This design was run with modified .lib files in place of the original ASAP7 PDK's. Gate delays, capacitances and power were changed (see the excerpt below), so these are not the results of the original ASAP7. The PDK's .lef, .gds and wire RC files are unchanged.

[src/rtl/uart_tx_sequencer.sv]
// Round-robin bus master that polls a memory-mapped UART status register and writes
// one byte per granted request. All outputs are registered and decoded from the next state.
module uart_tx_sequencer #(
    parameter logic [3:0]  ADDR_STATUS = 4'h0,
    parameter logic [3:0]  ADDR_TX     = 4'h1,
    parameter int unsigned TX_BUSY_BIT = 0,
    parameter int unsigned TIMEOUT     = 16
) (
    input  logic       clock,
    input  logic       reset,
    input  logic       req0_valid,
    input  logic [7:0] req0_data,
    output logic       req0_ready,
    input  logic       req1_valid,
    input  logic [7:0] req1_data,
    output logic       req1_ready,
    output logic       cs,
    output logic       rd,
    output logic       wr,
    output logic [3:0] addr,
    output logic [7:0] wr_data,
    input  logic [7:0] rd_data,
    output logic       busy,
    output logic       grant,
    output logic       timeout_err,
    output logic [2:0] state_dbg
);
    localparam logic [2:0] IDLE      = 3'd0;
    localparam logic [2:0] POLL_RD   = 3'd1;
    localparam logic [2:0] POLL_WAIT = 3'd2;
    localparam logic [2:0] CHECK     = 3'd3;
    localparam logic [2:0] WRITE     = 3'd4;
    localparam logic [2:0] DONE      = 3'd5;

    localparam int unsigned PW = (TIMEOUT > 0) ? $clog2(TIMEOUT + 1) : 1;
    localparam logic [PW:0] TO_L = TIMEOUT[PW:0];

    logic [2:0]    state_q, state_d;
    logic [7:0]    data_q, data_d;
    logic          grant_q, grant_d;
    logic          rr_q, rr_d;
    logic          err_q, err_d;
    logic [PW-1:0] cnt_q, cnt_d;
    logic [PW:0]   cnt_inc;
    logic          cs_q, rd_q, wr_q, ready0_q, ready1_q, busy_q, terr_q;
    logic [3:0]    addr_q, addr_d;
    logic [7:0]    wr_data_q, wr_data_d;
    logic          unused_rd;

    assign unused_rd = ^rd_data;
    assign cnt_inc   = {1'b0, cnt_q} + {{PW{1'b0}}, 1'b1};

    always_comb begin
        state_d = state_q;
        data_d  = data_q;
        grant_d = grant_q;
        rr_d    = rr_q;
        err_d   = err_q;
        cnt_d   = cnt_q;
        case (state_q)
            IDLE: begin
                if (req0_valid || req1_valid) begin
                    grant_d = (req0_valid && req1_valid) ? rr_q : req1_valid;
                    data_d  = grant_d ? req1_data : req0_data;
                    cnt_d   = '0;
                    err_d   = 1'b0;
                    state_d = POLL_RD;
                end
            end
            POLL_RD:   state_d = POLL_WAIT;
            POLL_WAIT: state_d = CHECK;
            CHECK: begin
                if (!rd_data[TX_BUSY_BIT]) begin
                    state_d = WRITE;
                end else begin
                    // Saturate rather than wrap so "poll forever" never aliases to zero.
                    cnt_d = cnt_inc[PW] ? cnt_q : cnt_inc[PW-1:0];
                    if (TIMEOUT != 0 && cnt_inc == TO_L) begin
                        err_d   = 1'b1;
                        state_d = DONE;
                    end else begin
                        state_d = POLL_RD;
                    end
                end
            end
            WRITE: state_d = DONE;
            DONE: begin
                rr_d    = ~grant_q;
                state_d = IDLE;
            end
            default: state_d = IDLE;
        endcase
    end

    always_comb begin
        addr_d    = addr_q;
        wr_data_d = wr_data_q;
        if (state_d == POLL_RD) addr_d = ADDR_STATUS;
        if (state_d == WRITE) begin
            addr_d    = ADDR_TX;
            wr_data_d = data_q;
        end
    end

    always_ff @(posedge clock or negedge reset) begin
        if (!reset) begin
            state_q   <= IDLE;
            data_q    <= 8'h00;
            grant_q   <= 1'b0;
            rr_q      <= 1'b0;
            err_q     <= 1'b0;
            cnt_q     <= '0;
            cs_q      <= 1'b1;
            rd_q      <= 1'b1;
            wr_q      <= 1'b1;
            addr_q    <= 4'h0;
            wr_data_q <= 8'h00;
            ready0_q  <= 1'b0;
            ready1_q  <= 1'b0;
            busy_q    <= 1'b0;
            terr_q    <= 1'b0;
        end else begin
            state_q   <= state_d;
            data_q    <= data_d;
            grant_q   <= grant_d;
            rr_q      <= rr_d;
            err_q     <= err_d;
            cnt_q     <= cnt_d;
            cs_q      <= !(state_d == POLL_RD || state_d == WRITE);
            rd_q      <= !(state_d == POLL_RD);
            wr_q      <= !(state_d == WRITE);
            addr_q    <= addr_d;
            wr_data_q <= wr_data_d;
            ready0_q  <= (state_d == DONE) && !grant_q;
            ready1_q  <= (state_d == DONE) && grant_q;
            busy_q    <= (state_d != IDLE);
            terr_q    <= (state_d == DONE) && err_d;
        end
    end

    assign req0_ready  = ready0_q;
    assign req1_ready  = ready1_q;
    assign cs          = cs_q;
    assign rd          = rd_q;
    assign wr          = wr_q;
    assign addr        = addr_q;
    assign wr_data     = wr_data_q;
    assign busy        = busy_q;
    assign grant       = grant_q;
    assign timeout_err = terr_q;
    assign state_dbg   = state_q;
endmodule

[config.mk]
export PLATFORM = asap7
export DESIGN_NAME = uart_tx_sequencer
export DESIGN_NICKNAME = d
export VERILOG_FILES = /design/src/rtl/uart_tx_sequencer.sv
export SDC_FILE = /design/constraint.sdc
export NUM_CORES = 1
export LEC_CHECK = 0
export ABC_AREA = 1
export BUFFER_PORTS_ARGS = -buffer_cell BUFx2_ASAP7_75t_R
export CORE_MARGIN = 1
export CORE_UTILIZATION = 30
export CORNER = WC
export CTS_BUF_LIST = BUFx2_ASAP7_75t_R BUFx4_ASAP7_75t_R BUFx8_ASAP7_75t_R
export DETAILED_ROUTE_END_ITERATION = 12
export SYNTH_ARGS = -nofsm -noshare
export SYNTH_HDL_FRONTEND = slang
export SYNTH_SLANG_ARGS = --single-unit
export WC_NLDM_LIB_FILES = /design/modified/asap7sc7p5t_AO_RVT_SS_nldm_211120.lib /design/modified/asap7sc7p5t_INVBUF_RVT_SS_nldm_220122.lib /design/modified/asap7sc7p5t_OA_RVT_SS_nldm_211120.lib /design/modified/asap7sc7p5t_SIMPLE_RVT_SS_nldm_211120.lib /design/modified/asap7sc7p5t_SEQ_RVT_SS_nldm_220123.lib
[constraint.sdc]
# times in ps, capacitances in fF
create_clock -name clock -period 650 [get_ports clock]
set_clock_uncertainty 5 [all_clocks]
set_input_delay 32.5 -clock clock [delete_from_list [all_inputs] [get_ports clock]]
set_output_delay 32.5 -clock clock [all_outputs]
set_load 2 [all_outputs]
[asap7_excerpts/config.mk]
# Excerpt of asap7/config.mk
# The design's config.mk overrides what is set with ?=.
export DONT_USE_CELLS          = *x1p*_ASAP7* *xp*_ASAP7*
export DONT_USE_CELLS          += SDF* ICG*
export MIN_ROUTING_LAYER       ?= M2
export MIN_CLK_ROUTING_LAYER   ?= M4
export MAX_ROUTING_LAYER       ?= M7
[asap7_excerpts/tech.lef]
# Excerpt of asap7/lef/asap7_tech_1x_201209.lef
LAYER M1
  TYPE ROUTING ;
  DIRECTION VERTICAL ;
  PITCH 0.036 ;
  WIDTH 0.018 ;
END M1
LAYER M2
  TYPE ROUTING ;
  DIRECTION HORIZONTAL ;
  WIDTH 0.018 ;
  PITCH 0.045 0.036 ;
END M2
LAYER M3
  TYPE ROUTING ;
  DIRECTION VERTICAL ;
  PITCH 0.036 ;
  WIDTH 0.018 ;
END M3
LAYER M4
  TYPE ROUTING ;
  DIRECTION HORIZONTAL ;
  PITCH 0.048 ;
  WIDTH 0.024 ;
END M4
LAYER M5
  TYPE ROUTING ;
  DIRECTION VERTICAL ;
  PITCH 0.048 ;
  WIDTH 0.024 ;
END M5
LAYER M6
  TYPE ROUTING ;
  DIRECTION HORIZONTAL ;
  PITCH 0.064 ;
  WIDTH 0.032 ;
END M6
LAYER M7
  TYPE ROUTING ;
  DIRECTION VERTICAL ;
  PITCH 0.064 ;
  WIDTH 0.032 ;
  TYPE ROUTING ;
  DIRECTION VERTICAL ;
END M7
# Excerpt of asap7/lef/asap7sc7p5t_28_R_1x_220121a.lef
SITE asap7sc7p5t
  CLASS CORE ;
  SIZE 0.054 BY 0.270 ;
END asap7sc7p5t
[asap7_excerpts/setRC.tcl]
# Excerpt of asap7/setRC.tcl
# Resistance in kohm and capacitance in fF, per um of wire. Final timing uses extracted values instead.
set_layer_rc -layer M2 -resistance 4.62311E-02 -capacitance 1.84542E-01
set_layer_rc -layer M3 -resistance 3.63251E-02 -capacitance 1.53955E-01
set_layer_rc -layer M4 -resistance 2.03083E-02 -capacitance 1.89434E-01
set_layer_rc -layer M5 -resistance 1.93005E-02 -capacitance 1.71593E-01
set_layer_rc -layer M6 -resistance 1.18619E-02 -capacitance 1.76146E-01
set_layer_rc -layer M7 -resistance 1.25311E-02 -capacitance 1.47030E-01
set_wire_rc -signal -resistance 3.23151E-02 -capacitance 1.73323E-01
set_wire_rc -clock -resistance 5.13971E-02 -capacitance 1.44549E-01
[asap7_excerpts/modified/cells.lib]
/* Modified .lib (not the original ASAP7 values) */
/* An excerpt, not the whole library; the values are the modified ones that the flow read. It holds,
   for a selection of cell families, the type with the most total area after synthesis (run 1). It
   also covers part of the worst setup path after layout (run 1). Some of that path's arcs have
   their delay table, with only the index points near the path's slews and loads. Of an arc's
   conditions, only those that set its delay on the path are kept. The other tables are samples, cut
   to their first index points. Units and nominal conditions, the same in each file, are given once.
   Other cells, attributes and tables are omitted. */
/* /design/modified/asap7sc7p5t_AO_RVT_SS_nldm_211120.lib (modified) */
library (asap7sc7p5t_AO_RVT_SS_nldm_211120) {
  delay_model : table_lookup;
  capacitive_load_unit (1,ff);
  leakage_power_unit : "1pW";
  time_unit : "1ps";
  voltage_unit : "1V";
  input_threshold_pct_fall : 50;
  input_threshold_pct_rise : 50;
  nom_voltage : 0.63;
  output_threshold_pct_fall : 50;
  output_threshold_pct_rise : 50;
  slew_lower_threshold_pct_fall : 10;
  slew_lower_threshold_pct_rise : 10;
  slew_upper_threshold_pct_fall : 90;
  slew_upper_threshold_pct_rise : 90;
  lu_table_template (delay_template_7x7_x1) {
    variable_1 : input_net_transition;
    variable_2 : total_output_net_capacitance;
  }
  power_lut_template (power_template_7x7_x1) {
    variable_1 : input_transition_time;
    variable_2 : total_output_net_capacitance;
  }
  cell (AO21x1_ASAP7_75t_R) {
    area : 0.08748;
    leakage_power () {
      value : 2872.03;
    }
    pin (Y) {
      direction : output;
      function : "(A1 * A2) + (B)";
      timing () {
        related_pin : "B";
        timing_sense : positive_unate;
        timing_type : combinational;
        when : "(!A1 * A2)";
        cell_rise (delay_template_7x7_x1) {
          index_1 ("80, 160, 320");
          index_2 ("0.72, 1.44");
          values ( \
            "53.2916, 60.2798", \
            "68.3141, 75.5747", \
            "88.3435, 96.4314" \
          );
        }
      }
      internal_power () {
        related_pin : "B";
        when : "(!A1 * !A2)";
        rise_power (power_template_7x7_x1) {
          index_1 ("5, 10");
          index_2 ("0.72, 1.44, 2.88");
          values ( \
            "0.104035, 0.107448, 0.110056", \
            "0.101021, 0.104566, 0.107421" \
          );
        }
      }
    }
    pin (A1) {
      direction : input;
      capacitance : 0.684293;
      rise_capacitance : 0.684293;
      fall_capacitance : 0.67439;
    }
    pin (A2) {
      direction : input;
      capacitance : 0.702575;
      rise_capacitance : 0.702259;
      fall_capacitance : 0.702575;
    }
    pin (B) {
      direction : input;
      capacitance : 0.703758;
      rise_capacitance : 0.698704;
      fall_capacitance : 0.703758;
    }
  }
}
/* /design/modified/asap7sc7p5t_INVBUF_RVT_SS_nldm_220122.lib (modified) */
library (asap7sc7p5t_INVBUF_RVT_SS_nldm_211120) {
  lu_table_template (delay_template_7x7_x1) {
    variable_1 : input_net_transition;
    variable_2 : total_output_net_capacitance;
  }
  power_lut_template (power_template_7x7_x1) {
    variable_1 : input_transition_time;
    variable_2 : total_output_net_capacitance;
  }
  cell (BUFx2_ASAP7_75t_R) {
    area : 0.0729;
    leakage_power () {
      value : 3960.39;
    }
    pin (Y) {
      direction : output;
      function : "A";
    }
    pin (A) {
      direction : input;
      capacitance : 0.592605;
      rise_capacitance : 0.592605;
      fall_capacitance : 0.592459;
    }
  }
  cell (BUFx3_ASAP7_75t_R) {
    area : 0.08748;
    pin (Y) {
      direction : output;
      function : "A";
      timing () {
        related_pin : "A";
        timing_sense : positive_unate;
        timing_type : combinational;
        cell_rise (delay_template_7x7_x1) {
          index_1 ("20, 40, 80");
          index_2 ("5.76, 11.52, 23.04");
          values ( \
            "54.1035, 72.3175, 108.046", \
            "63.778, 81.9791, 117.755", \
            "78.2266, 96.5667, 132.215" \
          );
        }
      }
    }
    pin (A) {
      direction : input;
      capacitance : 0.687617;
      rise_capacitance : 0.687558;
      fall_capacitance : 0.687617;
    }
  }
  cell (INVx1_ASAP7_75t_R) {
    area : 0.04374;
    leakage_power () {
      value : 975.878;
    }
    pin (Y) {
      direction : output;
      function : "!A";
      timing () {
        related_pin : "A";
        timing_sense : negative_unate;
        timing_type : combinational;
        cell_rise (delay_template_7x7_x1) {
          index_1 ("5, 10, 20");
          index_2 ("0.72, 1.44");
          values ( \
            "9.83667, 14.4771", \
            "11.5884, 16.2608", \
            "15.0579, 19.8285" \
          );
        }
      }
      internal_power () {
        related_pin : "A";
        rise_power (power_template_7x7_x1) {
          index_1 ("5, 10, 20");
          index_2 ("0.72, 1.44");
          values ( \
            "0.114095, 0.115857", \
            "0.110834, 0.113344", \
            "0.107097, 0.108832" \
          );
        }
      }
    }
    pin (A) {
      direction : input;
      capacitance : 0.607704;
      rise_capacitance : 0.607704;
      fall_capacitance : 0.607018;
    }
  }
}
/* /design/modified/asap7sc7p5t_OA_RVT_SS_nldm_211120.lib (modified) */
library (asap7sc7p5t_OA_RVT_SS_nldm_211120) {
  lu_table_template (delay_template_7x7_x1) {
    variable_1 : input_net_transition;
    variable_2 : total_output_net_capacitance;
  }
  cell (OA22x2_ASAP7_75t_R) {
    area : 0.1458;
    leakage_power () {
      value : 3629.32;
    }
    pin (Y) {
      direction : output;
      function : "(A1 * B1) + (A1 * B2) + (A2 * B1) + (A2 * B2)";
      timing () {
        related_pin : "A1";
        timing_sense : positive_unate;
        timing_type : combinational;
        when : "(!A2 * B1 * !B2)";
        cell_rise (delay_template_7x7_x1) {
          index_1 ("10, 20, 40, 80");
          index_2 ("1.44, 2.88");
          values ( \
            "54.6723, 64.3292", \
            "60.2793, 69.9164", \
            "71.7144, 81.1727", \
            "89.3561, 99.1409" \
          );
        }
      }
    }
    pin (A1) {
      direction : input;
      capacitance : 0.54595;
      rise_capacitance : 0.541495;
      fall_capacitance : 0.54595;
    }
    pin (A2) {
      direction : input;
      capacitance : 0.587152;
      rise_capacitance : 0.58708;
      fall_capacitance : 0.587152;
    }
    pin (B1) {
      direction : input;
      capacitance : 0.49761;
      rise_capacitance : 0.49761;
      fall_capacitance : 0.497188;
    }
    pin (B2) {
      direction : input;
      capacitance : 0.554407;
      rise_capacitance : 0.554407;
      fall_capacitance : 0.548792;
    }
  }
}
/* /design/modified/asap7sc7p5t_SIMPLE_RVT_SS_nldm_211120.lib (modified) */
library (asap7sc7p5t_SIMPLE_RVT_SS_nldm_211120) {
  lu_table_template (delay_template_7x7_x1) {
    variable_1 : input_net_transition;
    variable_2 : total_output_net_capacitance;
  }
  cell (AND2x2_ASAP7_75t_R) {
    area : 0.08748;
    leakage_power () {
      value : 4471.75;
    }
    pin (Y) {
      direction : output;
      function : "(A * B)";
      timing () {
        related_pin : "A";
        timing_sense : positive_unate;
        timing_type : combinational;
        cell_rise (delay_template_7x7_x1) {
          index_1 ("5, 10");
          index_2 ("1.44, 2.88, 5.76");
          values ( \
            "47.8804, 57.481, 74.3904", \
            "50.2932, 59.889, 76.8103" \
          );
        }
      }
    }
    pin (A) {
      direction : input;
      capacitance : 0.545945;
      rise_capacitance : 0.545945;
      fall_capacitance : 0.533328;
    }
    pin (B) {
      direction : input;
      capacitance : 0.598273;
      rise_capacitance : 0.597663;
      fall_capacitance : 0.598273;
    }
  }
  cell (NAND2x1_ASAP7_75t_R) {
    area : 0.08748;
    leakage_power () {
      value : 2039.8;
    }
    pin (Y) {
      direction : output;
      function : "(!A) + (!B)";
      timing () {
        related_pin : "A";
        timing_sense : negative_unate;
        timing_type : combinational;
        cell_rise (delay_template_7x7_x1) {
          index_1 ("80, 160");
          index_2 ("1.44, 2.88");
          values ( \
            "64.2691, 82.232", \
            "87.456, 111.882" \
          );
        }
      }
    }
    pin (A) {
      direction : input;
      capacitance : 1.03589;
      rise_capacitance : 1.03589;
      fall_capacitance : 0.99951;
    }
    pin (B) {
      direction : input;
      capacitance : 1.03538;
      rise_capacitance : 1.03527;
      fall_capacitance : 1.03538;
    }
  }
  cell (NOR2x1_ASAP7_75t_R) {
    area : 0.08748;
    leakage_power () {
      value : 1704.19;
    }
    pin (Y) {
      direction : output;
      function : "(!A * !B)";
      timing () {
        related_pin : "A";
        timing_sense : negative_unate;
        timing_type : combinational;
        cell_rise (delay_template_7x7_x1) {
          index_1 ("5, 10");
          index_2 ("0.72, 1.44");
          values ( \
            "18.407, 24.5451", \
            "20.5614, 26.745" \
          );
        }
      }
    }
    pin (A) {
      direction : input;
      capacitance : 1.20346;
      rise_capacitance : 1.16876;
      fall_capacitance : 1.20346;
    }
    pin (B) {
      direction : input;
      capacitance : 1.22324;
      rise_capacitance : 1.22324;
      fall_capacitance : 1.22103;
    }
  }
  cell (OR3x1_ASAP7_75t_R) {
    area : 0.08748;
    leakage_power () {
      value : 1814.63;
    }
    pin (Y) {
      direction : output;
      function : "(A) + (B) + (C)";
    }
    pin (A) {
      direction : input;
      capacitance : 0.719424;
      rise_capacitance : 0.719424;
      fall_capacitance : 0.718455;
    }
    pin (B) {
      direction : input;
      capacitance : 0.669283;
      rise_capacitance : 0.660645;
      fall_capacitance : 0.669283;
    }
    pin (C) {
      direction : input;
      capacitance : 0.669965;
      rise_capacitance : 0.658262;
      fall_capacitance : 0.669965;
    }
  }
  cell (OR3x2_ASAP7_75t_R) {
    area : 0.10206;
    pin (Y) {
      direction : output;
      function : "(A) + (B) + (C)";
      timing () {
        related_pin : "B";
        timing_sense : positive_unate;
        timing_type : combinational;
        cell_rise (delay_template_7x7_x1) {
          index_1 ("80, 160, 320");
          index_2 ("1.44, 2.88");
          values ( \
            "42.9807, 48.1589", \
            "55.5029, 60.9497", \
            "71.8635, 78.0036" \
          );
        }
      }
    }
    pin (A) {
      direction : input;
      capacitance : 0.720159;
      rise_capacitance : 0.720159;
      fall_capacitance : 0.718899;
    }
    pin (B) {
      direction : input;
      capacitance : 0.666476;
      rise_capacitance : 0.657125;
      fall_capacitance : 0.666476;
    }
    pin (C) {
      direction : input;
      capacitance : 0.705168;
      rise_capacitance : 0.694067;
      fall_capacitance : 0.705168;
    }
  }
  cell (TIEHIx1_ASAP7_75t_R) {
    area : 0.04374;
    leakage_power () {
      value : 1.32037;
    }
    pin (H) {
      direction : output;
      function : "1";
    }
  }
}
/* /design/modified/asap7sc7p5t_SEQ_RVT_SS_nldm_220123.lib (modified) */
library (asap7sc7p5t_SEQ_RVT_SS_nldm_220123) {
  lu_table_template (delay_template_7x7) {
    variable_1 : input_net_transition;
    variable_2 : total_output_net_capacitance;
  }
  power_lut_template (passive_power_template_7x1) {
    variable_1 : input_transition_time;
  }
  cell (DFFASRHQNx1_ASAP7_75t_R) {
    area : 0.37908;
    leakage_power () {
      value : 6887.55;
    }
    pin (QN) {
      direction : output;
      function : "IQN";
      timing () {
        related_pin : "CLK";
        timing_sense : non_unate;
        timing_type : rising_edge;
        cell_fall (delay_template_7x7) {
          index_1 ("80, 160");
          index_2 ("2.88, 5.76, 11.52, 23.04");
          values ( \
            "171.99, 199.735, 243.91, 322.326", \
            "193.131, 220.88, 265.082, 343.498" \
          );
        }
      }
    }
    pin (CLK) {
      direction : input;
      capacitance : 0.598895;
      rise_capacitance : 0.598895;
      fall_capacitance : 0.598086;
      internal_power () {
        when : "(!D * !RESETN * !SETN * !QN)";
        rise_power (passive_power_template_7x1) {
          index_1 ("5, 10, 20");
          values ( \
            "0.297175, 0.294974, 0.291488" \
          );
        }
      }
    }
    pin (D) {
      direction : input;
      capacitance : 0.728379;
      rise_capacitance : 0.728379;
      fall_capacitance : 0.719936;
    }
    pin (RESETN) {
      direction : input;
      capacitance : 0.971554;
      rise_capacitance : 0.971554;
      fall_capacitance : 0.967471;
    }
    pin (SETN) {
      direction : input;
      capacitance : 1.41645;
      rise_capacitance : 1.41645;
      fall_capacitance : 1.41574;
    }
    ff (IQN,IQNN) {
      clear : "!SETN";
      clocked_on : "CLK";
      next_state : "!D";
      preset : "!RESETN";
    }
  }
}
Results with the modified .lib:
After elaboration in Yosys (flattened, before gate mapping)
Cells that the tools add are included.
W data, S select, Z words.
{"block": "totals", "reg_bits": 38, "output_inout_bits": 23, "wordCells": 61}
{"block": "op_classes", "addsub": 1, "n_eq_ne": 12, "muxes": 16, "bitwise": 1, "n_reduce_logical": 16}
{"op": "$mux W5", "n": 3}
{"op": "$pmux W3 S5", "n": 1}
{"op": "$eq A3 B3 Y1 const B", "n": 4}
{"op": "$pmux W5 S2", "n": 1}
{"op": "$mux W3", "n": 3}
{"op": "$mux W4", "n": 2}
{"op": "$mux W8", "n": 1}
{"op": "$add A5 B1 Y6 const B", "n": 1}
{"op": "$eq A3 B1 Y1 const B", "n": 2}
{"op": "$eq A3 B2 Y1 const B", "n": 2}
{"op": "$eq A6 B5 Y1 const B", "n": 1}
{"op": "$ne A2 B2 Y1 const B", "n": 3}
{"op": "$logic_and A1 B1 Y1", "n": 4}
{"op": "$logic_not A1 Y1", "n": 4}
{"op": "$mux W1", "n": 4}
{"op": "$reduce_and A4 Y1", "n": 1}
{"op": "$reduce_bool A2 Y1", "n": 2}
{"op": "$logic_not A3 Y1", "n": 1}
{"op": "$reduce_bool A3 Y1", "n": 1}
{"op": "$logic_or A1 B1 Y1", "n": 2}
{"op": "$pmux W1 S2", "n": 1}
{"op": "$reduce_and A2 Y1", "n": 1}
{"op": "$not A1 Y1", "n": 1}

Depth between registers and ports, before layout
Gate-level depths: netlist (run 1).
{"block": "depth", "ltp_word": 8, "depth_mapped": 9}

Least setup slack after synthesis (run 1)
OpenSTA, ideal clock, no wires.
{"block": "synth_timing", "path_kind": "reg-to-reg", "from": "register state_q[1] (netlist: state_dbg[1])", "to": "register addr_q[0] (netlist: addr[0])", "setup_ps": 59.9, "arrival_ps": 500.3, "required_time_ps": 585.1, "setup_slack_ps": 84.9, "stages_incl_launch_ff": 10, "synth_period_minus_slack_ps": 565.1, "cell_sequence": "DFFASRHQNx1 > INVx4 > NAND2x2 > OR3x1 > BUFx6f > NAND2x1 > OR2x2 > BUFx12f > NOR2x2 > OAI21x1"}
{"block": "synth_between", "elab_chain_len": 4}
{"element": "start: declaration", "line": "38", "text": "logic [2:0] state_q, state_d;"}
{"element": "start signal: assignment", "line": "123", "text": "state_q <= state_d;"}
{"element": "$eq A3 B3 Y1, or another cell as far along", "line": "60", "text": "case (state_q)"}
{"element": "$pmux W3 S5 (*)", "line": "60"}
{"element": "net state_d[2]", "line": "38"}
{"element": "$eq A3 B3 Y1 or $eq A3 B1 Y1 (tied branches)", "line": "99, 98"}
{"element": "$mux W4 or $reduce_bool A2 Y1 (tied branches)"}
{"element": "end signal: assignment", "line": "132", "text": "addr_q <= addr_d;"}
{"element": "end: declaration", "line": "46", "text": "logic [3:0] addr_q, addr_d;"}
Mark *: on every way through the listed nets, which the timed path passes. The rest lies on a longest branch.
A chain may end at the register's enable or synchronous reset.

Worst setup path in the final report (run 1)
{"block": "layout_timing", "from": "register state_q[0] (netlist: state_dbg[0])", "to": "register data_q[3]"}
{"block": "layout_between", "elab_chain_len": 2}
{"element": "$logic_not A3 Y1", "line": "60"}
{"element": "$reduce_and A2 Y1 (no source line)"}
{"element": "end signal: assignment", "line": "124", "text": "data_q <= data_d;"}
{"element": "end: declaration", "line": "39", "text": "logic [7:0] data_q, data_d;"}
Every way passes these cells.

Use of the excerpt's cells after synthesis (run 1)
{"cell": "DFFASRHQNx1", "n": 35, "area_um2": 13.268}
{"cell": "AO21x1", "n": 22, "area_um2": 1.925}
{"cell": "INVx1", "n": 40, "area_um2": 1.750}
{"cell": "NOR2x1", "n": 16, "area_um2": 1.400}
{"cell": "OR3x1", "n": 14, "area_um2": 1.225}
{"cell": "OA22x2", "n": 8, "area_um2": 1.166}
{"cell": "AND2x2", "n": 8, "area_um2": 0.700}
{"cell": "NAND2x1", "n": 8, "area_um2": 0.700}
{"cell": "BUFx2", "n": 6, "area_um2": 0.437}
{"cell": "OR3x2", "n": 1, "area_um2": 0.102}
{"cell": "TIEHIx1", "n": 1, "area_um2": 0.044}
{"cell": "types not in the excerpt (14)", "n": 27, "area_um2": 3.251}
{"cell": "total", "n": 186, "area_um2": 25.967}

Cell delays on the worst setup path of the routed design (run 1)
Loads are pin plus wire capacitance. Wire resistance can move a delay away from a plain table lookup.
{"block": "layout_path_start", "path_kind": "reg-to-reg", "launch_clock_arrival_ps": 124.0}
{"cell": "DFFASRHQNx1", "arc": "CLK -> QN", "edge_in_out": "rise -> fall", "wire_delay_in_ps": 0.0, "input_transition_ps": 85.1, "load_cap_fF": 5.82, "arc_delay_ps": 201.3, "t_out_ps": 325.3}
{"cell": "NAND2x1", "arc": "A -> Y", "edge_in_out": "fall -> rise", "wire_delay_in_ps": 0.4, "input_transition_ps": 120.3, "load_cap_fF": 1.97, "arc_delay_ps": 83.7, "t_out_ps": 409.4}
{"cell": "OR3x2", "arc": "B -> Y", "edge_in_out": "rise -> rise", "wire_delay_in_ps": 0.1, "input_transition_ps": 92.9, "load_cap_fF": 2.73, "arc_delay_ps": 49.6, "t_out_ps": 459.0}
{"cell": "BUFx3", "arc": "A -> Y", "edge_in_out": "rise -> rise", "wire_delay_in_ps": 0.3, "input_transition_ps": 26.2, "load_cap_fF": 12.59, "arc_delay_ps": 77.6, "t_out_ps": 536.9}
{"cell": "AO21x1", "arc": "B -> Y", "edge_in_out": "rise -> rise", "wire_delay_in_ps": 2.7, "input_transition_ps": 98.8, "load_cap_fF": 0.65, "arc_delay_ps": 56.1, "t_out_ps": 595.7}
{"cell": "OA22x2", "arc": "A1 -> Y", "edge_in_out": "rise -> rise", "wire_delay_in_ps": 0.1, "input_transition_ps": 26.6, "load_cap_fF": 0.62, "arc_delay_ps": 58.6, "t_out_ps": 654.3}
{"cell": "BUFx2", "arc": "A -> Y", "edge_in_out": "rise -> rise", "wire_delay_in_ps": 0.0, "input_transition_ps": 27.7, "load_cap_fF": 0.82, "arc_delay_ps": 43.5, "t_out_ps": 697.9}
{"block": "layout_capture", "arrival_ps": 698.0, "required_time_ps": 737.4, "setup_slack_ps": 39.4}

Results with the modified .lib:
==> run_results.csv, run 1 <==
group,metric,value,unit
power,power.internal,179,uW
route,drc,0,
route,first_iter_violations,28,
clock_tree,clock_path_buffers,2,
global_routing,grt_pass1_wl,774,um
status,status,"finished, violations left",
synth,synth_warnings,1,
die,pin_count,51,
timing,timing.final.crit_share,93.9,%
critical_path,worstPathRequired,737,ps
synth,synthCells,186,
min_path,hp-class,"input port to asynchronous set/reset pin",
route,vias,1821,
timing,whs,-0.928,ps
power,pwr-share-clk,9.2,%
power,p_leak,522,nW
synth,synth_area_per_cell,0.140,um2
route,dr_wl_m3,223,um
clock_tree,cts_root_buffer,"BUFx2",
timing,slew_violations,0,
route,ant_nets,0,
power,vdd_drop_max,1.69,mV
critical_path,cp_max_fo,13,
critical_path,crit_chain,"NAND2x1 > OR3x2 > BUFx3 > AO21x1 > OA22x2 > BUFx2",
power,powerDensity,8560,nW/um2
global_routing,grt_overflow,0,
power,sequentialPowerShare,42.6,%
power,swShare,38.0,%
synth,yosysSeqAreaShare,51.1,%
global_routing,grt_pass1_vias,1760,
timing,fmax,1.64,GHz
timing,timing.setup.tns,0,ps
synth,synth_seq_cells,35,
die,die_y,11.3,um
critical_path,critPathMaxStageDelay,201,ps
synth,synthFlopType,"DFFASRHQNx1",
critical_path,rrSetupSlack,39,ps
synth,synth_top_area_share,51.1,%
clock_tree,path_clk_slew,91,ps
timing,grt_setup_unrepaired,"false",
timing,min_period,611,ps
critical_path,rr_endpoint,"data_q[3]",
job,cap_viol_max_count,0,
clock_tree,cts.hold.buffers_added,21,
final_layout,fill_cells,467,
status,failed_checks,"negative hold slack",
critical_path,cpMaxStageDelayCell,"DFFASRHQNx1",
place,place_congestion,0.524,
route,wl,478,um
synth,synth_area,26.0,um2
critical_path,r2r_cells,6,
route,avgRoutedWirePerCell,1.35,um
place,numPortBuffers,40,
clock_tree,htree_levels,2,
timing,worst_pin_slew,166,ps
synth,yosysTopAreaCell,"DFFASRHQNx1",
critical_path,crit_type,"flip-flop to flip-flop",
clock_tree,cts_setup_buffers,0,
global_routing,grtUsageTotal,4.83,%
clock_tree,clock_latency,126,ps
route,drtPass1Iterations,2,
die,core,84.8,um2
clock_tree,cts_buffers,5,
critical_path,worstSetupEndpointType,"flip-flop",
final_layout,drive_above_1_share,35.8,%
timing,finalHoldViolations,3,
final_layout,fin_nets,313,
power,p_sw,110,uW
synth,async_flop_share,100,%
final_layout,register_area,13.3,um2
timing,setup_viol,0,
route,via_per_inst,5.16,
final_layout,multi_input_area,9.58,um2
critical_path,cp.arrival,698,ps
power,p_comb_share,48.2,%
final_layout,final_util,40.0,%
final_layout,final_cell_mix,"BUFx2 (67), INVx1 (40), DFFASRHQNx1 (35), TIEHIx1 (35), AO21x1 (22)",
clock_tree,cts_tree,"built",
die,rows,34,
final_layout,num_antenna_cells,0,
place,hpwl,358,um
die,initial_utilization,30.6,%
route,wl_m2,184,um
clock_tree,cts_sinks,35,
final_layout,final_common_cell,"BUFx2",
synth,synth_cell_type_count,25,
critical_path,reg2reg_from,"state_dbg[0]",
critical_path,crit_start,"state_dbg[0]",
synth,yosys-top-cells-area,"DFFASRHQNx1 (51%), AO21x1 (7.4%), INVx1 (6.7%), NOR2x1 (5.4%), OR3x1 (4.7%)",
global_routing,grt_max_degree,23,
critical_path,crit_path_start_kind,"flip-flop",
timing,maxSlewHeadroom,48.2,%
final_layout,area_growth_syn_to_layout,30.5,%
die,die-area,128,um2
route,wl_m4,40,um
die,die_x,11.3,um
[area by class of cell]
cell class	count	share of cell area, %
multi-input combinational	96	28.3
inverter	44	6.02
timing repair buffer	65	14.4
tap	68	5.85
clock buffer	5	1.08
tie	38	4.90
sequential	35	39.1
clock inverter	2	0.387
[through the flow]
step / power (mW) / std cells / cell area, um2 / worst slack (ps)
6_report: 0.290 / 353 / 33.9 / 39.4
5_1_grt: 0.301 / 353 / 33.9 / 19.3
4_1_cts: 0.292 / 353 / 33.9 / 38.4
3_5_place_dp: 0.262 / 325 / 31.8 / 61.9
3_3_place_gp: 0.261 / 325 / 31.8 / 68.3
2_1_floorplan: 0.241 / 222 / 27.5 / 84.9
[flip-flops by register name (all words and copies together) (netlist names)]
register     flops
state_dbg        3
rr_q             1
rd               1
wr_data          8
req0_ready       1
err_q            1
req1_ready       1
wr               1
addr             1
data_q           8
timeout_err      1
busy             1
grant            1
cnt_q            5
cs               1
[per-layer routing]
metal  part of all wire, %  vias to the layer above  global-route usage, %
M7                       0                        -                      0
M6                       0                        0                      0
M5                     6.1                        0                   1.94
M4                     8.4                       32                   2.26
M3                      47                       79                   9.52
M2                      38                      980                   10.1
M1                       -                      730                      -
[power by group through the flow]
| stage | Combinational, mW | Clock, mW | Sequential (mW) |
|---|---|---|---|
| finish | 0.140 | 0.0266 | 0.124 |
| global route | 0.147 | 0.0285 | 0.125 |
| CTS | 0.141 | 0.0271 | 0.124 |
| detailed placement | 0.136 | 0 | 0.126 |
| global placement | 0.135 | 0 | 0.126 |
| floorplan | 0.116 | 0 | 0.125 |
[critical path: cells and delay by family, from the launching register on]
kind | cells | cell delay [ps]
flip-flops | 1 | 201
AND/OR/NAND/NOR | 2 | 133
buffers and inverters | 2 | 121
AO/OA/AOI/OAI | 2 | 115
[worst max path at each step]
stage / to / slack, ps / cells after the start
4_1_cts: data_q[3] / 38 / 6
3_5_place_dp: data_q[5] / 62 / 5
3_3_place_gp: data_q[5] / 68 / 5
5_1_grt: data_q[3] / 19 / 6
6_report: data_q[3] / 39 / 6
2_1_floorplan: addr[0] / 85 / 9
[kinds of logic after synthesis]
logic type / Yosys count / share of synthesized area (%)
AO/OA/AOI/OAI: 42 / 17.1
other: 2 / 0.337
flip-flops: 35 / 51.1
buffers and inverters: 53 / 11.7
AND/OR/NAND/NOR: 54 / 19.8
[cell usage after synthesis (2+ instances only)]
library cell  count
INVx2             2
INVx4             2
AOI21x1           2
OA21x2            4
INVx1            40
BUFx6f            2
NOR2x1           16
AND2x2            8
OR2x2             2
OAI21x1           6
NAND2x1           8
BUFx2             6
OA22x2            8
AO21x1           22
DFFASRHQNx1      35
OR3x1            14
(Power assumes the default switching activity.)
==> inputs of run 2 (changes only) <==
--- a/config.mk
+++ b/config.mk
@@ -9,3 +9,2 @@
 export BUFFER_PORTS_ARGS = -buffer_cell BUFx2_ASAP7_75t_R
-export CORE_MARGIN = 1
 export CORE_UTILIZATION = 30
@@ -13,2 +12,3 @@
 export CTS_BUF_LIST = BUFx2_ASAP7_75t_R BUFx4_ASAP7_75t_R BUFx8_ASAP7_75t_R
+export CTS_CLUSTER_DIAMETER = 50
 export DETAILED_ROUTE_END_ITERATION = 12
==> constraint.sdc (replaced) <==
# times in ps, capacitances in fF
create_clock -name clock -period 650 [get_ports clock]
set_clock_uncertainty 5 [all_clocks]
set_input_delay 0 -clock clock [delete_from_list [all_inputs] [get_ports clock]]
set_output_delay 0 -clock clock [all_outputs]
set_load 2 [all_outputs]
Results with the modified .lib:
==> run 2 against run 1 <==
The flow now finishes without violations. Global-route usage up 0.26 points. Critical path depth unchanged. Count of clock-buffer cells in the layout unchanged. Non-clock buffer count up 18. Worst setup slack better by 2.6 ps. Sequential share of layout area down 1.6 points. Total power up 1.2%. Wire length up 2.7%. Cell count up 5.4%. Worst hold slack better by 12 ps. Cell area up 4.1%. Flip-flop and latch count unchanged. Critical path type unchanged. Largest cell class unchanged.
==> run_results.csv, run 2 (synthesized netlist as in run 1, its figures left out) <==
group,metric,value,unit
global_routing,grtUsageTotal,5.09,%
route,wl,491,um
critical_path,rr_endpoint,"data_q[6]",
route,vias,1844,
route,drc,0,
timing,slew_violations,0,
critical_path,cp-endpoint,"data_q[6]",
clock_tree,cts_root_buffer,"BUFx2",
die,initial_utilization,30.6,%
clock_tree,cts_sinks,35,
clock_tree,clock_path_buffers,2,
critical_path,worst-path-buf-inv,2,
critical_path,cp_max_fo,13,
final_layout,final_cells,372,
final_layout,fin_nets,331,
status,status,"complete, no violations",
place,place_congestion,0.520,
final_layout,design_area,35.3,um2
timing,timing.final.crit_share,93.5,%
final_layout,fill_cells,479,
global_routing,grt_pass1_wl,827,um
final_layout,num_antenna_cells,0,
route,ant_nets,0,
critical_path,crit_chain,"NAND2x1 > OR3x2 > BUFx3 > AO21x1 > OA22x2 > BUFx2",
critical_path,rrSetupSlack,42,ps
min_path,hp-class,"input port to asynchronous set/reset pin",
clock_tree,cts_setup_buffers,0,
global_routing,grt_pass1_vias,1900,
final_layout,final_cell_mix,"BUFx2 (85), INVx1 (40), DFFASRHQNx1 (35), TIEHIx1 (35), AO21x1 (22)",
timing,whs,11.2,ps
place,numPortBuffers,40,
place,placed_cell_area,31.7,um2
critical_path,cpMaxStageDelayCell,"DFFASRHQNx1",
critical_path,worstSetupEndpointType,"flip-flop",
place,pre_cts_slack,66.0,ps
power,powerDensity,8320,nW/um2
final_layout,drive_above_1_share,39.8,%
clock_tree,clock_latency,130,ps
die,die-area,128,um2
critical_path,crit_family,"flip-flops",
route,avgRoutedWirePerCell,1.32,um
critical_path,cp.arrival,700,ps
critical_path,cp_num_cells,6,
die,rows,34,
critical_path,crit_type,"flip-flop to flip-flop",
clock_tree,path_clk_slew,97,ps
die,pin_count,51,
critical_path,crit_path_start_kind,"flip-flop",
route,first_iter_violations,37,
die,core,84.8,um2
timing,setup_viol,0,
timing,worst_pin_slew,168,ps
timing,layout_setup_ws,42.0,ps
clock_tree,htree_levels,2,
timing,maxSlewHeadroom,47.6,%
critical_path,critPathMaxStageDelay,202,ps
die,die_y,11.3,um
critical_path,worstPathRequired,742,ps
timing,timing.setup.tns,0,ps
timing,fmax,1.64,GHz
power,vdd_drop_max,1.67,mV
critical_path,crit_start,"state_dbg[0]",
place,place_inst,324,
clock_tree,cts_buffers,5,
final_layout,final_common_cell,"BUFx2",
timing,finalHoldViolations,0,
place,hpwl,361,um
route,via_per_inst,4.96,
critical_path,r2r_cells,6,
route,drtPass1Iterations,3,
final_layout,area_growth_syn_to_layout,35.9,%
timing,grt_setup_unrepaired,"false",
critical_path,reg2reg_from,"state_dbg[0]",
power,p_leak,559,nW
die,die_x,11.3,um
global_routing,grt_max_degree,23,
global_routing,grt_overflow,0,
timing,min_period,608,ps
clock_tree,cts_tree,"built",
job,cap_viol_max_count,0,
run 2: timing repair:
action	in CTS	in global routing
hold buffers	40	0
hold endpoints to repair	41	0
setup endpoints to repair	0	0
run 2: final cells by class:
cell class / instances / area (um2) / area share, %
Clock buffer: 5 / 0.365 / 1.03
Clock inverter: 3 / 0.219 / 0.620
Inverter: 44 / 2.04 / 5.78
Multi-Input combinational cell: 96 / 9.58 / 27.1
Sequential cell: 35 / 13.3 / 37.6
Tap cell: 68 / 1.98 / 5.62
Tie cell: 38 / 1.66 / 4.71
Timing Repair Buffer: 83 / 6.18 / 17.5
run 2: tightest hold or removal path: stages:
cell,delay [ps]
BUFx2,28
BUFx2,35
BUFx2,36
BUFx3,39
BUFx2,99
run 2: power by group:
| group | internal [mW] | switching [mW] |
|---|---|---|
| clock | 0.00749 | 0.0214 |
| sequential | 0.108 | 0.0158 |
| combinational | 0.0653 | 0.0747 |
| total | 0.181 | 0.112 |
run 2: routing by layer:
| layer | track usage [%] | routed length [um] | up-vias | share of wire, % |
|---|---|---|---|---|
| M1 | - | - | 767 | - |
| M2 | 10.1 | 174 | 968 | 35 |
| M3 | 10.8 | 245 | 76 | 50 |
| M4 | 2.16 | 41 | 33 | 8.4 |
| M5 | 1.84 | 30 | 0 | 6.1 |
| M6 | 0 | 0 | 0 | 0 |
| M7 | 0 | 0 | - | 0 |
run 2: worst min-delay path by stage:
stage	slack [ps]	to	from
after detailed placement	33	data_q[2]	reset
final	11	cnt_q[0]	reset
after global placement	33	wr_data[2]	reset
after floorplan	-63	cs	reset
after CTS	12	err_q	rd_data[0]
after global routing	19	cnt_q[2]	reset
run 2: per-stage QoR:
| step | total power, mW | utilization [%] |
|---|---|---|
| after floorplan | 0.241 | - |
| after detailed placement | 0.262 | 37.4 |
| final | 0.294 | 41.6 |
| after global placement | 0.261 | 37.4 |
| after global routing | 0.305 | 41.6 |
| after CTS | 0.295 | 41.6 |
==> inputs of run 3 (changes only) <==
- GPL_TIMING_DRIVEN: unset -> 0
- MAX_ROUTING_LAYER: unset -> M5
Results with the modified .lib:
==> run 3 against run 2 <==
Via count grew 0.22%. Fmax grew 0.26%. Non-clock buffer count grew 2. Count of clock-buffer cells in the layout grew 1. Worst hold slack lost 9.7 ps. Cell area grew 1.5%. Sequential power is essentially flat. Die area is the same. Wire length shrank 0.61%. First-iteration DRC count shrank 30%. Critical endpoint is now cnt_q[3]. Largest cell class unchanged.
==> run_results.csv, run 3 (synthesized netlist as in run 1, its figures left out) <==
group,metric,value,unit
critical_path,cpMaxStageDelayCell,"DFFASRHQNx1",
clock_tree,path_clk_slew,78,ps
die,die_y,11.3,um
die,die-area,128,um2
critical_path,crit_chain,"NAND2x1 > OR3x2 > INVx1 > BUFx2 > OR3x1 > OAI21x1",
timing,timing.final.crit_share,93.3,%
route,dr_wl_m3,242,um
clock_tree,cts_setup_buffers,0,
die,die_x,11.3,um
timing,maxSlewHeadroom,53.4,%
die,pin_count,51,
route,wl,488,um
power,vdd_drop_max,1.57,mV
final_layout,final_cell_mix,"BUFx2 (84), INVx1 (40), DFFASRHQNx1 (35), TIEHIx1 (35), AO21x1 (22)",
global_routing,grt_overflow,0,
die,core,84.8,um2
critical_path,crit_path_start_kind,"flip-flop",
final_layout,final_common_cell,"BUFx2",
route,wl_m2,179,um
die,rows,34,
final_layout,num_antenna_cells,0,
clock_tree,cts.hold.buffers_added,31,
place,place_inst,332,
timing,setup_viol,0,
place,numPortBuffers,40,
clock_tree,clock_path_buffers,2,
status,status,"complete, no violations",
route,drtPass1Iterations,2,
critical_path,crit_type,"flip-flop to flip-flop",
timing,grt_setup_unrepaired,"false",
global_routing,grt_max_degree,17,
route,wl_m4,34,um
timing,whs,1.52,ps
route,drc,0,
timing,min_period,606,ps
timing,timing.setup.tns,0,ps
timing,fmax,1.65,GHz
clock_tree,cts_sinks,35,
die,initial_utilization,30.6,%
route,first_iter_violations,26,
critical_path,worst-path-buf-inv,2,
clock_tree,clock_latency,123,ps
global_routing,grt_pass1_wl,808,um
critical_path,critPathMaxStageDelay,198,ps
clock_tree,cts_root_buffer,"BUFx2",
clock_tree,cts_resized,0,
clock_tree,cts_tree,"built",
place,place_congestion,0.558,
critical_path,cp_max_fo,10,
global_routing,grtUsageTotal,6.57,%
clock_tree,htree_levels,2,
timing,slew_violations,0,
critical_path,worstSetupEndpointType,"flip-flop",
critical_path,crit_family,"simple AND/OR/NAND/NOR gates",
route,routed.top_layer,"M5",
final_layout,fin_nets,333,
critical_path,cp.arrival,681,ps
final_layout,area_growth_syn_to_layout,38.0,%
final_layout,drive_above_1_share,39.8,%
job,cap_viol_max_count,0,
global_routing,grt_pass1_vias,1879,
route,ant_nets,0,
place,hpwl,373,um
critical_path,worstPathRequired,725,ps
route,via_per_inst,4.97,
timing,finalHoldViolations,0,
power,p_leak,614,nW
clock_tree,cts_buffers,5,
route,avgRoutedWirePerCell,1.31,um
timing,worst_pin_slew,149,ps
final_layout,final_util,42.3,%
min_path,hp-class,"input port to flip-flop",
final_layout,final_cells,372,
route,vias,1848,
power,powerDensity,8150,nW/um2
## run 3: worst paths after layout
| path | start | to | slack (ps) | cells past startpoint |
|---|---|---|---|---|
| max | state_dbg[0] | cnt_q[3] | 44 | 6 |
| min | req1_valid | cnt_q[1] | 2 | 5 |
| max reg2reg | state_dbg[0] | cnt_q[3] | 44 | 6 |
| min reg2reg | addr[0] | addr[0] | 116 | 1 |
| max in group asynchronous | reset | wr | 432 | 7 |
| min in group asynchronous | reset | data_q[2] | 25 | 6 |
## run 3: area by class of cell
type,instances,area [um2]
multi-input cells,96,9.58
inverters,44,2.04
well taps,68,1.98
clock buffers,6,0.467
plain buffers,9,0.991
tie cells,38,1.66
repair buffers,76,5.85
fillers,465,48.9
flip-flops and latches,35,13.3
## run 3: power by group
part | switching, mW | total [mW] | internal, mW
Combinational | 0.0753 | 0.143 | 0.0668
Sequential | 0.0157 | 0.124 | 0.108
Clock | 0.0184 | 0.0256 | 0.00719
## run 3: per-layer routing
metal | vias to the layer above | global-route usage (%)
M5 | 0 | 2.45
M1 | 769 | -
M3 | 70 | 10.2
M6 | 0 | -
M2 | 975 | 10.2
M7 | - | -
M4 | 34 | 1.84
## run 3: worst min-delay path: stages
cell and delay (ps):
BUFx2 37, NOR2x1 21, OR3x2 36, AO21x1 57
AOI21x1 27
## run 3: metrics by stage
step / worst slack [ps] / area, um2 / power, mW
finish: 43.6 / 35.8 / 0.292
global route: 23.3 / 35.8 / 0.303
CTS: 41.2 / 35.6 / 0.294
detailed placement: 57.5 / 32.9 / 0.268
global placement: 63.3 / 32.4 / 0.266
floorplan: 84.9 / 27.5 / 0.241
